[src/rtl/cache_miss_handler.sv]
// Miss controller between the split I/D caches and unified main memory.
// Hits complete combinationally in IDLE. Misses write back a dirty D-line, fill the D-line, then fill the I-line.
module cache_miss_handler #(
   parameter int TAG_W  = 8,
   parameter int LINE_W = 64
) (
   input  logic              clk,
   input  logic              rst_n,
   input  logic              i_fetch,
   input  logic              re,
   input  logic              we,
   input  logic [15:0]       i_addr,
   input  logic [15:0]       d_addr,
   input  logic [15:0]       wr_data,
   input  logic              i_hit,
   input  logic              d_hit,
   input  logic              d_dirty,
   input  logic [TAG_W-1:0]  d_tag,
   input  logic [LINE_W-1:0] d_line,
   input  logic [LINE_W-1:0] m_line,
   input  logic              m_rdy,
   output logic              i_re,
   output logic              d_re,
   output logic              i_we,
   output logic              d_we,
   output logic              i_dirty_in,
   output logic              d_dirty_in,
   output logic [LINE_W-1:0] i_data,
   output logic [LINE_W-1:0] d_data,
   output logic              m_re,
   output logic              m_we,
   output logic [13:0]       m_addr,
   output logic [LINE_W-1:0] m_data,
   output logic              rdy
);

   localparam int IDX_W = 14 - TAG_W;

   localparam logic [1:0] IDLE  = 2'd0;
   localparam logic [1:0] WB    = 2'd1;
   localparam logic [1:0] DFILL = 2'd2;
   localparam logic [1:0] IFILL = 2'd3;

   logic [1:0] state;
   logic [1:0] state_next;
   logic       d_req;
   logic       i_miss;
   logic       d_miss;
   logic       unused_ok;

   // Instruction fetches are line granular, so the word select bits never matter here.
   assign unused_ok = &{1'b0, i_addr[1:0]};

   assign d_req  = re | we;
   assign i_miss = i_fetch & ~i_hit;
   assign d_miss = d_req & ~d_hit;

   function automatic logic [LINE_W-1:0] merge_word(input logic [LINE_W-1:0] line,
                                                    input logic [1:0]        sel,
                                                    input logic [15:0]       word);
      logic [LINE_W-1:0] res;
      res = line;
      res[{sel, 4'b0000} +: 16] = word;
      return res;
   endfunction

   always_ff @(posedge clk or negedge rst_n) begin
      if (!rst_n) begin
         state <= IDLE;
      end else begin
         state <= state_next;
      end
   end

   // Every output is held low while reset is asserted, so a memory request in flight is abandoned.
   always_comb begin
      state_next = state;
      i_re       = 1'b0;
      d_re       = 1'b0;
      i_we       = 1'b0;
      d_we       = 1'b0;
      i_dirty_in = 1'b0;
      d_dirty_in = 1'b0;
      i_data     = '0;
      d_data     = '0;
      m_re       = 1'b0;
      m_we       = 1'b0;
      m_addr     = '0;
      m_data     = '0;
      rdy        = 1'b0;
      if (rst_n) begin
         case (state)
            IDLE: begin
               i_re = i_fetch;
               d_re = d_req;
               rdy  = ~i_miss & ~d_miss;
               if (we && d_hit) begin
                  d_we       = 1'b1;
                  d_data     = merge_word(d_line, d_addr[1:0], wr_data);
                  d_dirty_in = 1'b1;
               end
               // A data miss is serviced first; the instruction miss is picked up on the next IDLE lookup.
               if (d_miss) begin
                  state_next = d_dirty ? WB : DFILL;
               end else if (i_miss) begin
                  state_next = IFILL;
               end
            end
            WB: begin
               m_we   = 1'b1;
               m_addr = {d_tag, d_addr[IDX_W+1:2]};
               m_data = d_line;
               if (m_rdy) begin
                  state_next = DFILL;
               end
            end
            DFILL: begin
               m_re   = 1'b1;
               m_addr = d_addr[15:2];
               if (m_rdy) begin
                  d_we       = 1'b1;
                  d_data     = we ? merge_word(m_line, d_addr[1:0], wr_data) : m_line;
                  d_dirty_in = we;
                  state_next = IDLE;
               end
            end
            IFILL: begin
               m_re   = 1'b1;
               m_addr = i_addr[15:2];
               if (m_rdy) begin
                  i_we       = 1'b1;
                  i_data     = m_line;
                  state_next = IDLE;
               end
            end
            default: begin
               state_next = IDLE;
            end
         endcase
      end
   end

endmodule

[config.mk]
export PLATFORM = ihp-sg13g2
export DESIGN_NAME = cache_miss_handler
export DESIGN_NICKNAME = d
export VERILOG_FILES = /design/src/rtl/cache_miss_handler.sv
export SDC_FILE = /design/constraint.sdc
export NUM_CORES = 1
export LEC_CHECK = 0
export BUFFER_PORTS_ARGS = -buffer_cell sg13g2_buf_4
export CORE_UTILIZATION = 43
export CTS_BUF_LIST = sg13g2_buf_8
export CTS_CLUSTER_DIAMETER = 50
export DETAILED_ROUTE_END_ITERATION = 8
export PLACE_DENSITY = 0.91
export REMOVE_ABC_BUFFERS = 1
export SLEW_MARGIN = 20
export SYNTH_ARGS = -nofsm -noshare
export SYNTH_HDL_FRONTEND = slang
export SYNTH_SLANG_ARGS = --single-unit
[constraint.sdc]
create_clock -name clk -period 1.85 [get_ports clk]
set_input_delay 0.37 -clock clk [delete_from_list [all_inputs] [get_ports clk]]
set_output_delay 0.37 -clock clk [all_outputs]
set_load 0.02 [all_outputs]
[ihp-sg13g2_excerpts/config.mk]
# From ihp-sg13g2/config.mk (excerpt)
# A value set with ?= is a default, which the design's own settings replace.
export DONT_USE_CELLS += \
sg13g2_lgcp_1 \
sg13g2_sighold \
sg13g2_slgcp_1 \
sg13g2_dfrbp_2
export MIN_ROUTING_LAYER    ?= Metal2
export MAX_ROUTING_LAYER    ?= Metal5
[ihp-sg13g2_excerpts/tech.lef]
# From ihp-sg13g2/lef/sg13g2_tech.lef (excerpt)
LAYER Metal1
  TYPE ROUTING ;
  DIRECTION HORIZONTAL ;
  PITCH 0.42 ;
  WIDTH 0.16 ;
END Metal1
LAYER Metal2
  TYPE ROUTING ;
  DIRECTION VERTICAL ;
  PITCH 0.48 ;
  WIDTH 0.20 ;
END Metal2
LAYER Metal3
  TYPE ROUTING ;
  DIRECTION HORIZONTAL ;
  PITCH 0.42 ;
  WIDTH 0.20 ;
END Metal3
LAYER Metal4
  TYPE ROUTING ;
  DIRECTION VERTICAL ;
  PITCH 0.48 ;
  WIDTH 0.20 ;
END Metal4
LAYER Metal5
  TYPE ROUTING ;
  DIRECTION HORIZONTAL ;
  PITCH 0.42 ;
  WIDTH 0.20 ;
END Metal5
# From ihp-sg13g2/lef/sg13g2_stdcell.lef (excerpt)
SITE CoreSite
  CLASS CORE ;
  SIZE 0.48 BY 3.78 ;
END CoreSite
[ihp-sg13g2_excerpts/setRC.tcl]
# From ihp-sg13g2/setRC.tcl (excerpt)
# Resistance in kohm and capacitance in pF, per um of wire. Final timing uses extracted values instead.
set_layer_rc -layer Metal2 -resistance 2.53519E-03 -capacitance 1.69121E-04
set_layer_rc -layer Metal3 -resistance 1.54329E-03 -capacitance 1.82832E-04
set_layer_rc -layer Metal4 -resistance 6.31424E-04 -capacitance 1.66454E-04
set_layer_rc -layer Metal5 -resistance 6.84051E-04 -capacitance 8.57431E-05
set_wire_rc -signal -resistance 2.07259E-03 -capacitance 1.73072E-04
set_wire_rc -clock -resistance 2.48603E-03 -capacitance 1.44812E-04
[ihp-sg13g2_excerpts/cells.lib]
/* An excerpt, not the whole library; the values are those that the flow read. It holds, for a
   selection of cell families, the type with the most instances after synthesis of run 1. It also
   covers part of the worst setup path after synthesis of run 1. Delay tables are given for some
   arcs of that path, cut to the rows and columns near its slews and loads. Of an arc's conditions,
   only those that set its delay on the path are kept. Other cells, attributes and tables are
   omitted. */
/* ihp-sg13g2/lib/sg13g2_stdcell_typ_1p20V_25C.lib */
library (sg13g2_stdcell_typ_1p20V_25C) {
  delay_model : table_lookup;
  capacitive_load_unit (1,pf);
  leakage_power_unit : "1pW";
  time_unit : "1ns";
  voltage_unit : "1V";
  nom_temperature : 25;
  nom_voltage : 1.2;
  operating_conditions (sg13g2_stdcell_typ_1p20V_25C) {
    process : 1;
    temperature : 25;
    voltage : 1.2;
  }
  lu_table_template (TIMING_DELAY_7x7ds1) {
    variable_1 : input_net_transition;
    variable_2 : total_output_net_capacitance;
  }
  cell (sg13g2_a21o_1) {
    area : 12.7008;
    pin (X) {
      direction : "output";
      function : "((A1*A2)+B1)";
      timing () {
        related_pin : "A2";
        timing_sense : positive_unate;
        timing_type : combinational;
        when : "!B1";
        cell_fall (TIMING_DELAY_7x7ds1) {
          index_1 ("0.0186, 0.0966");
          index_2 ("0.001, 0.0234");
          values ( \
            "0.100553, 0.165033", \
            "0.131804, 0.196942" \
          );
        }
      }
    }
    pin (A1) {
      direction : "input";
      capacitance : 0.00271758;
    }
    pin (A2) {
      direction : "input";
      capacitance : 0.00280734;
    }
    pin (B1) {
      direction : "input";
      capacitance : 0.00263163;
    }
  }
  cell (sg13g2_a22oi_1) {
    area : 10.8486;
    cell_leakage_power : 138.865;
    pin (Y) {
      direction : "output";
      function : "!((A1*A2)+(B1*B2))";
    }
    pin (A1) {
      direction : "input";
      capacitance : 0.00310361;
    }
    pin (A2) {
      direction : "input";
      capacitance : 0.00309569;
    }
    pin (B1) {
      direction : "input";
      capacitance : 0.00303787;
    }
    pin (B2) {
      direction : "input";
      capacitance : 0.00301539;
    }
  }
  cell (sg13g2_and2_1) {
    area : 9.072;
    cell_leakage_power : 137.61;
    pin (X) {
      direction : "output";
      function : "(A*B)";
      timing () {
        related_pin : "B";
        timing_sense : positive_unate;
        timing_type : combinational;
        cell_rise (TIMING_DELAY_7x7ds1) {
          index_1 ("0.0186, 0.0966, 0.174");
          index_2 ("0.001, 0.0234, 0.039");
          values ( \
            "0.0708644, 0.139707, 0.183297", \
            "0.101782, 0.171414, 0.21506", \
            "0.12286, 0.19369, 0.237393" \
          );
        }
      }
    }
    pin (A) {
      direction : "input";
      capacitance : 0.00254256;
    }
    pin (B) {
      direction : "input";
      capacitance : 0.00253612;
    }
  }
  cell (sg13g2_buf_8) {
    area : 23.5872;
    pin (X) {
      direction : "output";
      function : "A";
      timing () {
        related_pin : "A";
        timing_sense : positive_unate;
        timing_type : combinational;
        cell_fall (TIMING_DELAY_7x7ds1) {
          index_1 ("0.0186, 0.0966, 0.174");
          index_2 ("0.001, 0.1872");
          values ( \
            "0.0630408, 0.128584", \
            "0.100198, 0.166951", \
            "0.124937, 0.193854" \
          );
        }
      }
    }
    pin (A) {
      direction : "input";
      capacitance : 0.00856578;
    }
  }
  cell (sg13g2_mux2_1) {
    area : 18.144;
    cell_leakage_power : 246.339;
    pin (X) {
      direction : "output";
      function : "(!S*A0)+(S*A1)";
      timing () {
        related_pin : "S";
        timing_sense : negative_unate;
        timing_type : combinational;
        when : "(A0 * !A1)";
        cell_fall (TIMING_DELAY_7x7ds1) {
          index_1 ("0.0186, 0.0966");
          index_2 ("0.001, 0.0234");
          values ( \
            "0.138607, 0.204684", \
            "0.171992, 0.237997" \
          );
        }
      }
    }
    pin (A0) {
      direction : "input";
      capacitance : 0.00278055;
    }
    pin (A1) {
      direction : "input";
      capacitance : 0.00288461;
    }
    pin (S) {
      direction : "input";
      capacitance : 0.00505031;
    }
  }
  cell (sg13g2_nor2_2) {
    area : 10.8864;
    pin (Y) {
      direction : "output";
      function : "!(A+B)";
      timing () {
        related_pin : "A";
        timing_sense : negative_unate;
        timing_type : combinational;
        cell_rise (TIMING_DELAY_7x7ds1) {
          index_1 ("0.0186, 0.0966");
          index_2 ("0.001, 0.0234, 0.039");
          values ( \
            "0.0393946, 0.106203, 0.15156", \
            "0.0627281, 0.136898, 0.183051" \
          );
        }
      }
    }
    pin (A) {
      direction : "input";
      capacitance : 0.00580332;
    }
    pin (B) {
      direction : "input";
      capacitance : 0.00560432;
    }
  }
}
-- Use of the excerpt's cells after synthesis of run 1
- instances and area (cell ; count ; area of all instances (um2)):
    and2_1 ; 147 ; 1333.6
    mux2_1 ; 95 ; 1723.7
    a22oi_1 ; 40 ; 433.9
    a21o_1 ; 38 ; 482.6
    buf_8 ; 8 ; 188.7
    nor2_2 ; 2 ; 21.8
    other types (20) ; 201 ; 1805.3
    total ; 531 ; 5989.6

-- Worst setup path after synthesis of run 1, arc by arc
OpenSTA, ideal clock, no wires.
- path type: in2out
- input arrival: 0.3700 ns
- arcs (cell ; timing arc ; edges ; slew at the input (ns) ; fanout ; load capacitance (pF) ; arc delay (ns)):
    buf_8 ; A -> X ; fall -> fall ; 0.0000 ; 8 ; 0.0246 ; 0.0625
    nor2_2 ; A -> Y ; fall -> rise ; 0.0242 ; 8 ; 0.0235 ; 0.1086
    and2_1 ; B -> X ; rise -> rise ; 0.1136 ; 1 ; 0.0087 ; 0.1305
    buf_8 ; A -> X ; rise -> rise ; 0.0502 ; 7 ; 0.0393 ; 0.0863
    buf_8 ; A -> X ; rise -> rise ; 0.0342 ; 10 ; 0.0510 ; 0.0830
    mux2_1 ; S -> X ; rise -> fall ; 0.0391 ; 1 ; 0.0028 ; 0.1526
    a21o_1 ; A2 -> X ; fall -> fall ; 0.0357 ; 1 ; 0.0200 ; 0.1622
- arrival time: 1.1556 ns
- data required time: 1.4800 ns
- path slack: 0.3244 ns

==> impl_metrics.tcl, run 1 <==
set metrics [dict create \
    status "complete, no violations" \
    placed_area_um2 11700 \
    gr-usage-all-layers_pct 17.8 \
    regToRegStartpoint "state[1]$_DFFE_PN0P_" \
    synth-xor-area-share_pct 0 \
    gp_congestion 0.640 \
    fin_crit_sh_pct 96.9 \
    switching_share_pct 46.2 \
    synth_compound_area_share_pct 19.2 \
    finalNonFillerCells 950 \
    htreeDepth 1 \
    nets 1145 \
    cts.path.max_buffers 2 \
    worst_pin_slew_ns 0.280 \
    grt_util_metal3_pct 28.2 \
    p_leak_nw 253 \
    postLayoutCellArea_um2 11800 \
    grt_pass1_vias 5417 \
    antenna_found_initial 0 \
    first_iter_violations 482 \
    syn-cell-area_um2 5990 \
    multiInputGateArea_um2 5050 \
    pwr-share-comb_pct 89.9 \
    regMostFlops "state" \
    die_h_um 153 \
    critical_path.endpoint_type "output pin" \
    yosysSeqAreaShare_pct 1.64 \
    clk_latency_ns 0.12 \
    synth_cell_types 26 \
    drive_gt1_share_pct 44.8 \
    largest_reg_flops 2 \
    wl_per_cell_um 33.8 \
    clock_skew_ns 0.00117 \
    slew_violations 0 \
    avgSynthCellArea_um2 11.3 \
    synthMuxAreaShare_pct 28.8 \
    final_hold_viol_count 0 \
    netlist_instances 531 \
    startpoint_type "input port" \
    clkTransAtPathRegs_ns 0.02 \
    worst-setup-path-type "input port to output pin" \
    relSlewSlack_pct 88.8 \
    synth_warnings 1 \
    largestRegisters "state: 2 flops" \
    yosys.area_share.simple_pct 36.4 \
    io_pins 408 \
    drc_errors 0 \
    rsz0062_at_grt "no" \
    final_util_pct 88.5 \
    cts_tree "built" \
    core-area_um2 13300 \
    start_util_pct 44.9 \
    antenna_cells 0 \
    grt_pass1_wl_mm 45.8 \
    dpl.cell_count 945 \
    regArea_um2 98.0 \
    total_power_mw 2.48 \
    dr_total_vias 5521 \
    cts_root_buf "buf_8" \
    arrival_ns 1.42 \
    cts_buffers 3 \
    peakVddDrop_mv 3.98 \
    synth_comb_area_leader "simple AND/OR/NAND/NOR gates" \
    rows 30 \
    seqPwrFrac_pct 4.3 \
    vias_per_cell 5.81 \
    ys_seq_elements 2 \
    grt_max_degree 9 \
    power_switching_mw 1.15 \
    dr.pass1.iters 4 \
    crit_required_ns 1.48 \
    p_int_mw 1.33 \
    maxCapViolCount 0 \
    min_period_ns 1.79 \
    num-fill-cells 467 \
    dieArea_um2 23400 \
    syn2layout_area_growth_pct 96.9 \
    use_metal2_pct 44.4 \
    die-width_um 153 \
    whs_ns 0.460 \
    startpoint "m_rdy" \
    taps 0 \
    grt_overflow 0 \
    clkSinkCount 2 \
    antenna_left 0 \
    port_buffers 404 \
    p_per_area_nw_per_um2 210 \
    setup_viol 0 \
    drv_fanout 0 \
    clock_power_share_pct 5.9 \
    final_common_cell "buf_4" \
    final_cell_mix "buf_4 (404), and2_1 (147), mux2_1 (95)" \
    hpwlAfterDp_mm 28.9 \
    fmax_mhz 558 \
    critical_path.max_fanout 8 \
    hold_path.class "input port to asynchronous set/reset pin" \
    grt.busiest_layer "Metal2" \
    routed_wirelength_mm 32.1 \
    grtUsagemetal4_pct 0.604 \
]
==> synth_stat cells (all sizes together) <==
master | number | area (um2)
nor4 | 1 | 10.9
nand3 | 2 | 18.1
nand2b | 3 | 27.2
inv | 26 | 142
a21o | 38 | 483
nor2 | 8 | 65.3
o21ai | 6 | 54.4
tielo | 1 | 7.26
nor3 | 10 | 90.7
nor2b | 24 | 225
nand2 | 37 | 276
a21oi | 20 | 181
a22oi | 40 | 434
and2 | 147 | 1330
or2 | 4 | 36.3
nand3b | 4 | 50.8
and4 | 3 | 43.5
mux2 | 95 | 1720
dfrbpq | 2 | 98.0
buf | 60 | 689
==> worst max-delay path: stages <==
cell and delay (ns):
buf_4 0.08, nand2_1 0.13, nor2_1 0.10, buf_1 0.16, buf_2 0.13, buf_1 0.17, a22oi_1 0.12, inv_1 0.05
buf_4 0.10
==> final cells by class <==
| cell class | count | area share [%] |
|---|---|---|
| flip-flops and latches | 2 | 0.831 |
| inverters | 26 | 1.20 |
| clock buffers | 3 | 0.600 |
| multi-input cells | 442 | 42.8 |
| repair buffers | 476 | 54.5 |
| tie cells | 1 | 0.0615 |
==> metal layers <==
layer / vias to the layer above / wire length, um
Metal2: 2617 / 15400
Metal1: 2630 / -
Metal3: 274 / 14900
Metal4: 0 / 1690
Metal5: - / 0
==> logic make-up after synthesis <==
kind of cell           after synthesis
buffers and inverters               86
DFF                                  2
AOI/OAI and AO/OA                  104
other                                1
muxes                               95
and+or+nand+nor                    243
==> per-stage QoR <==
stage | setup WS [ns] | setup TNS (ns)
2_1_floorplan | -0.675 | -82.45
3_5_place_dp | -0.0516 | -0.324
5_1_grt | 0.00184 | 0
4_1_cts | 0.0694 | 0
3_3_place_gp | 0.0926 | 0
6_report | 0.0576 | 0
==> power by group through the flow <==
| stage | registers (mW) | logic [mW] | clock network, mW |
|---|---|---|---|
| finish | 0.106 | 2.23 | 0.146 |
| global route | 0.110 | 2.36 | 0.153 |
| CTS | 0.106 | 2.20 | 0.146 |
| detailed placement | 0.105 | 2.19 | 0 |
| global placement | 0.106 | 2.13 | 0 |
| floorplan | 0.161 | 0.976 | 0 |
==> repair_timing <==
item                                    4_1_cts  5_1_grt
cloned                                        0        0
endpoints found under the setup margin        8        9
resized for setup                             0        2
hold buffers                                  0        0
setup buffers                                 2        0
==> path summary, 6_finish.rpt <==
kind                                   endpoint  slack [ns]  cells after the start
min in group clk           state[0]$_DFFE_PN0P_        0.57                      2
max in group asynchronous  state[1]$_DFFE_PN0P_        1.37                      1
min reg2reg                state[0]$_DFFE_PN0P_        0.57                      2
max                                  d_data[56]        0.06                      9
max reg2reg                state[0]$_DFFE_PN0P_        0.65                      6
min                        state[0]$_DFFE_PN0P_        0.46                      1
No activity file was read; power rests on OpenSTA's default activity.
==> run 2, diff against run 1 <==
--- a/config.mk
+++ b/config.mk
@@ -6,11 +6,11 @@
 export NUM_CORES = 1
 export LEC_CHECK = 0
 export BUFFER_PORTS_ARGS = -buffer_cell sg13g2_buf_4
-export CORE_UTILIZATION = 43
+export CORE_UTILIZATION = 36
 export CTS_BUF_LIST = sg13g2_buf_8
 export CTS_CLUSTER_DIAMETER = 50
 export DETAILED_ROUTE_END_ITERATION = 8
-export PLACE_DENSITY = 0.91
+export PLACE_DENSITY = 0.81
 export REMOVE_ABC_BUFFERS = 1
 export SLEW_MARGIN = 20
 export SYNTH_ARGS = -nofsm -noshare
==> constraint.sdc (replaced) <==
create_clock -name clk -period 1.55 [get_ports clk]
set_input_delay 0.31 -clock clk [delete_from_list [all_inputs] [get_ports clk]]
set_output_delay 0.31 -clock clk [all_outputs]
set_load 0.02 [all_outputs]
==> impl_metrics.tcl, run 2 (synthesized netlist as in run 1, its figures left out) <==
set metrics [dict create \
    dr_total_vias 5343 \
    port_buffers 404 \
    rows 33 \
    final_common_cell "buf_4" \
    dpl.cell_count 957 \
    clkTransAtPathRegs_ns 0.02 \
    regMostFlops "state" \
    clkSinkCount 2 \
    peakVddDrop_mv 4.61 \
    maxCapViolCount 0 \
    regToRegStartpoint "state[1]$_DFFE_PN0P_" \
    wl_per_cell_um 33.2 \
    syn2layout_area_growth_pct 103 \
    vias_per_cell 5.55 \
    finalNonFillerCells 963 \
    relSlewSlack_pct 91.7 \
    drc_errors 0 \
    grt_max_degree 9 \
    clock_skew_ns 0.00166 \
    taps 0 \
    drv_fanout 0 \
    min_period_ns 1.51 \
    final_util_pct 75.9 \
    antenna_found_initial 0 \
    arrival_ns 1.20 \
    hpwlAfterDp_mm 28.8 \
    htreeDepth 1 \
    rsz0062_at_grt "yes" \
    cts_tree "built" \
    final_cell_mix "buf_4 (417), and2_1 (147), mux2_1 (95)" \
    worst-r2r-setup-slack_ns 0.29 \
    slew_violations 0 \
    hold_path.class "input port to asynchronous set/reset pin" \
    cts_root_buf "buf_8" \
    die_h_um 164 \
    core-area_um2 16000 \
    fmax_mhz 662 \
    setup_viol 0 \
    dr.pass1.iters 4 \
    clk_latency_ns 0.12 \
    largestRegisters "state: 2 flops" \
    worst_pin_slew_ns 0.208 \
    status "complete, no violations" \
    timing.rr.end "state[0]$_DFFE_PN0P_" \
    final_hold_viol_count 0 \
    grt_pass1_vias 5389 \
    gp_congestion 0.659 \
    start_util_pct 37.3 \
    gr-usage-all-layers_pct 15.2 \
    drive_gt1_share_pct 48.0 \
    cts.path.max_buffers 2 \
    critical_path.max_fanout 8 \
    grt_overflow 0 \
    p_per_area_nw_per_um2 250 \
    nets 1158 \
    antenna_left 0 \
    ctsHoldBuffers 0 \
    startpoint "rst_n" \
    worst-setup-path-type "input port to output pin" \
    critical_path.endpoint_type "output pin" \
    fin_crit_sh_pct 97.4 \
    io_pins 408 \
    crit_end "d_data[17]" \
    grt_pass1_wl_mm 44.7 \
    crit_required_ns 1.24 \
    routed_wirelength_mm 31.9 \
    reg2reg_depth 6 \
    first_iter_violations 363 \
    dieArea_um2 26900 \
    antenna_cells 0 \
    p_leak_nw 381 \
    cts_buffers 3 \
    startpoint_type "input port" \
    die-width_um 164 \
    largest_reg_flops 2 \
]
[run 2: repair_timing]
item | 4_1_cts | 5_1_grt
endpoints found under the setup margin | 10 | 110
setup buffers | 0 | 3
gates resized for setup | 2 | 24
pin swaps | 1 | 5
[run 2: routing by layer]
metal	part of all wire, %	vias up	wire length (um)	track usage [%]
Metal3	45	186	14500	24.0
Metal2	51	2499	16200	37.9
Metal4	4.1	2	1300	0.442
Metal5	0.031	-	10	0
Metal1	-	2656	-	-
[run 2: worst min-delay path by stage]
stage | startpoint | end | slack (ns)
after detailed placement | rst_n | state[0]$_DFFE_PN0P_ | 0.52
final | rst_n | state[1]$_DFFE_PN0P_ | 0.40
after floorplan | rst_n | state[0]$_DFFE_PN0P_ | 0.41
after CTS | rst_n | state[1]$_DFFE_PN0P_ | 0.40
after global routing | rst_n | state[1]$_DFFE_PN0P_ | 0.40
after global placement | rst_n | state[1]$_DFFE_PN0P_ | 0.52
[run 2: per-stage QoR]
stage	instance area [um2]	hold WS (ns)	setup TNS [ns]	setup slack, ns	total power [mW]
after floorplan	5300	0.407	-123.90	-0.915	1.36
after global placement	12000	0.520	0	0.0171	2.74
after detailed placement	12000	0.523	-0.181	-0.0260	2.81
after CTS	12100	0.398	0	0.000606	2.99
after global routing	12200	0.405	-0.0513	-0.0274	3.21
final	12200	0.400	0	0.0405	3.04
[run 2: critical path: stages]
cell	delay, ns
buf_4	0.10
nor2b_2	0.13
and4_1	0.25
buf_1	0.13
and2_1	0.10
a21o_1	0.07
buf_4	0.11
[run 2: power by group]
group | total (mW) | internal, mW | switching, mW
combinational | 2.73 | 1.43 | 1.31
sequential | 0.131 | 0.105 | 0.0261
clock | 0.180 | 0.141 | 0.0380
total | 3.04 | 1.67 | 1.37
[run 2: cell type report]
class                   count  area [um2]
fillers                   792        3870
tie cells                   1        7.26
inverters                  26         142
clock buffers               3        70.8
multi-input cells         442        5090
repair buffers            489        6770
flip-flops and latches      2        98.0
==> run 3, diff against run 2 <==
--- a/config.mk
+++ b/config.mk
@@ -5,12 +5,12 @@
 export SDC_FILE = /design/constraint.sdc
 export NUM_CORES = 1
 export LEC_CHECK = 0
-export BUFFER_PORTS_ARGS = -buffer_cell sg13g2_buf_4
-export CORE_UTILIZATION = 36
+export CORE_UTILIZATION = 49
 export CTS_BUF_LIST = sg13g2_buf_8
 export CTS_CLUSTER_DIAMETER = 50
 export DETAILED_ROUTE_END_ITERATION = 8
-export PLACE_DENSITY = 0.81
+export DONT_BUFFER_PORTS = 1
+export PLACE_DENSITY = 0.73
 export REMOVE_ABC_BUFFERS = 1
 export SLEW_MARGIN = 20
 export SYNTH_ARGS = -nofsm -noshare
==> impl_metrics.tcl, run 3 (synthesized netlist as in run 1, its figures left out) <==
set metrics [dict create \
    status "complete, no violations" \
    rsz0062_at_grt "no" \
    post-cts-setup-buffer-count 0 \
    dr_total_vias 4013 \
    setup_viol 0 \
    io_pins 408 \
    dieArea_um2 21200 \
    clk_latency_ns 0.12 \
    final_cell_mix "and2_1 (143), mux2_1 (95), a22oi_1 (40)" \
    clock_skew_ns 0.00112 \
    final_hold_viol_count 0 \
    peakVddDrop_mv 4.06 \
    cts_tree "built" \
    slew_violations 0 \
    taps 0 \
    ctsHoldBuffers 0 \
    routed_wirelength_mm 24.8 \
    fin_setup_tns_ns 0 \
    cts_buffers 3 \
    grt_pass1_wl_mm 35.1 \
    antenna_left 0 \
    start_util_pct 51.5 \
    postLayoutCellArea_um2 6300 \
    total_power_mw 2.05 \
    p_leak_nw 366 \
    relSlewSlack_pct 85.7 \
    arrival_ns 1.16 \
    antenna_found_initial 0 \
    gr-usage-all-layers_pct 15.0 \
    clkSinkCount 2 \
    grt_overflow 0 \
    core-area_um2 11600 \
    htreeDepth 1 \
    dr.pass1.iters 4 \
    p_per_area_nw_per_um2 326 \
    maxCapViolCount 0 \
    rows 28 \
    fmax_mhz 681 \
    drive_gt1_share_pct 12.1 \
    hpwlAfterDp_mm 22.1 \
    die_h_um 146 \
    worst_pin_slew_ns 0.358 \
    cts.path.max_buffers 2 \
    clkTransAtPathRegs_ns 0.02 \
    largest_reg_flops 2 \
    port_buffers 0 \
    wl_per_cell_um 44.0 \
    critical_path.max_fanout 8 \
    placed_area_um2 6190 \
    nets 759 \
    final_common_cell "and2_1" \
    whs_ns 0.291 \
    largestRegisters "state: 2 flops" \
    fin_crit_sh_pct 94.7 \
    drv_fanout 0 \
    cts_root_buf "buf_8" \
    worst-setup-path-type "flip-flop to output pin" \
    first_iter_violations 319 \
    regMostFlops "state" \
    gp_congestion 0.719 \
    grt_max_degree 23 \
    startpoint_type "flip-flop" \
    final_util_pct 54.1 \
    critical_path.endpoint_type "output pin" \
    grt_pass1_vias 3815 \
    vias_per_cell 7.12 \
    crit_required_ns 1.24 \
    hold_path.class "input port to asynchronous set/reset pin" \
    min_period_ns 1.47 \
    syn2layout_area_growth_pct 5.09 \
    die-width_um 146 \
    antenna_cells 0 \
    drc_errors 0 \
]
run 3: cell count changes in the layout (fill, tap and decap cells not counted), moves of 2 or more:
cell / previous run / this run
buf_2: 17 / 39
and4_1: 1 / 3
buf_1: 45 / 38
and2_2: 0 / 4
nor2b_2: 4 / 2
and2_1: 147 / 143
nor2b_1: 20 / 22
and4_2: 2 / 0
buf_4: 417 / 3
run 3: cell type report:
cell class / instances / area, um2
Fill cell: 718 / 5340
Multi-Input combinational cell: 442 / 5070
Timing Repair Buffer: 90 / 909
Inverter: 26 / 142
Sequential cell: 2 / 99.8
Clock buffer: 3 / 70.8
Tie cell: 1 / 7.26
run 3: per-stage QoR:
stage,std cells,setup WS [ns]
after floorplan,471,-0.915
after global placement,561,0.0818
after detailed placement,561,0.0336
after CTS,564,0.00940
after global routing,564,0.00136
final,564,0.0820
run 3: final timing paths:
path	to	startpoint	cells past startpoint	slack [ns]
max	i_data[58]	state[0]$_DFFE_PN0P_	7	0.08
min	state[1]$_DFFE_PN0P_	rst_n	0	0.29
max reg2reg	state[0]$_DFFE_PN0P_	state[0]$_DFFE_PN0P_	5	0.51
min reg2reg	state[1]$_DFFE_PN0P_	state[1]$_DFFE_PN0P_	2	0.49
max in group asynchronous	state[0]$_DFFE_PN0P_	rst_n	0	1.24
min in group clk	state[0]$_DFFE_PN0P_	d_dirty	3	0.44
run 3: critical path, stage by stage (launching register included):
cell and delay (ns):
dfrbpq_1 0.23, nand2_2 0.08, nor2_1 0.09, buf_1 0.13, buf_8 0.10, buf_1 0.13
buf_2 0.13, and2_1 0.16
run 3: metal layers:
metal   GRT usage [%]  up-vias  wire length [um]
Metal1              -     1842                 -
Metal2           36.6     1939             11600
Metal3           24.3      229             11800
Metal4          0.630        3              1380
Metal5              0        -                 5
run 3: timing repair:
item | CTS | global route
setup endpoints to repair | 35 | 84
endpoints found under the hold margin | 0 | 0
gates resized for setup | 5 | 14
run 3: where the power goes:
part | switching [mW] | total (mW) | internal, mW
clock network | 0.0337 | 0.175 | 0.141
logic | 1.05 | 1.74 | 0.697
registers | 0.0245 | 0.132 | 0.107
total | 1.11 | 2.05 | 0.946
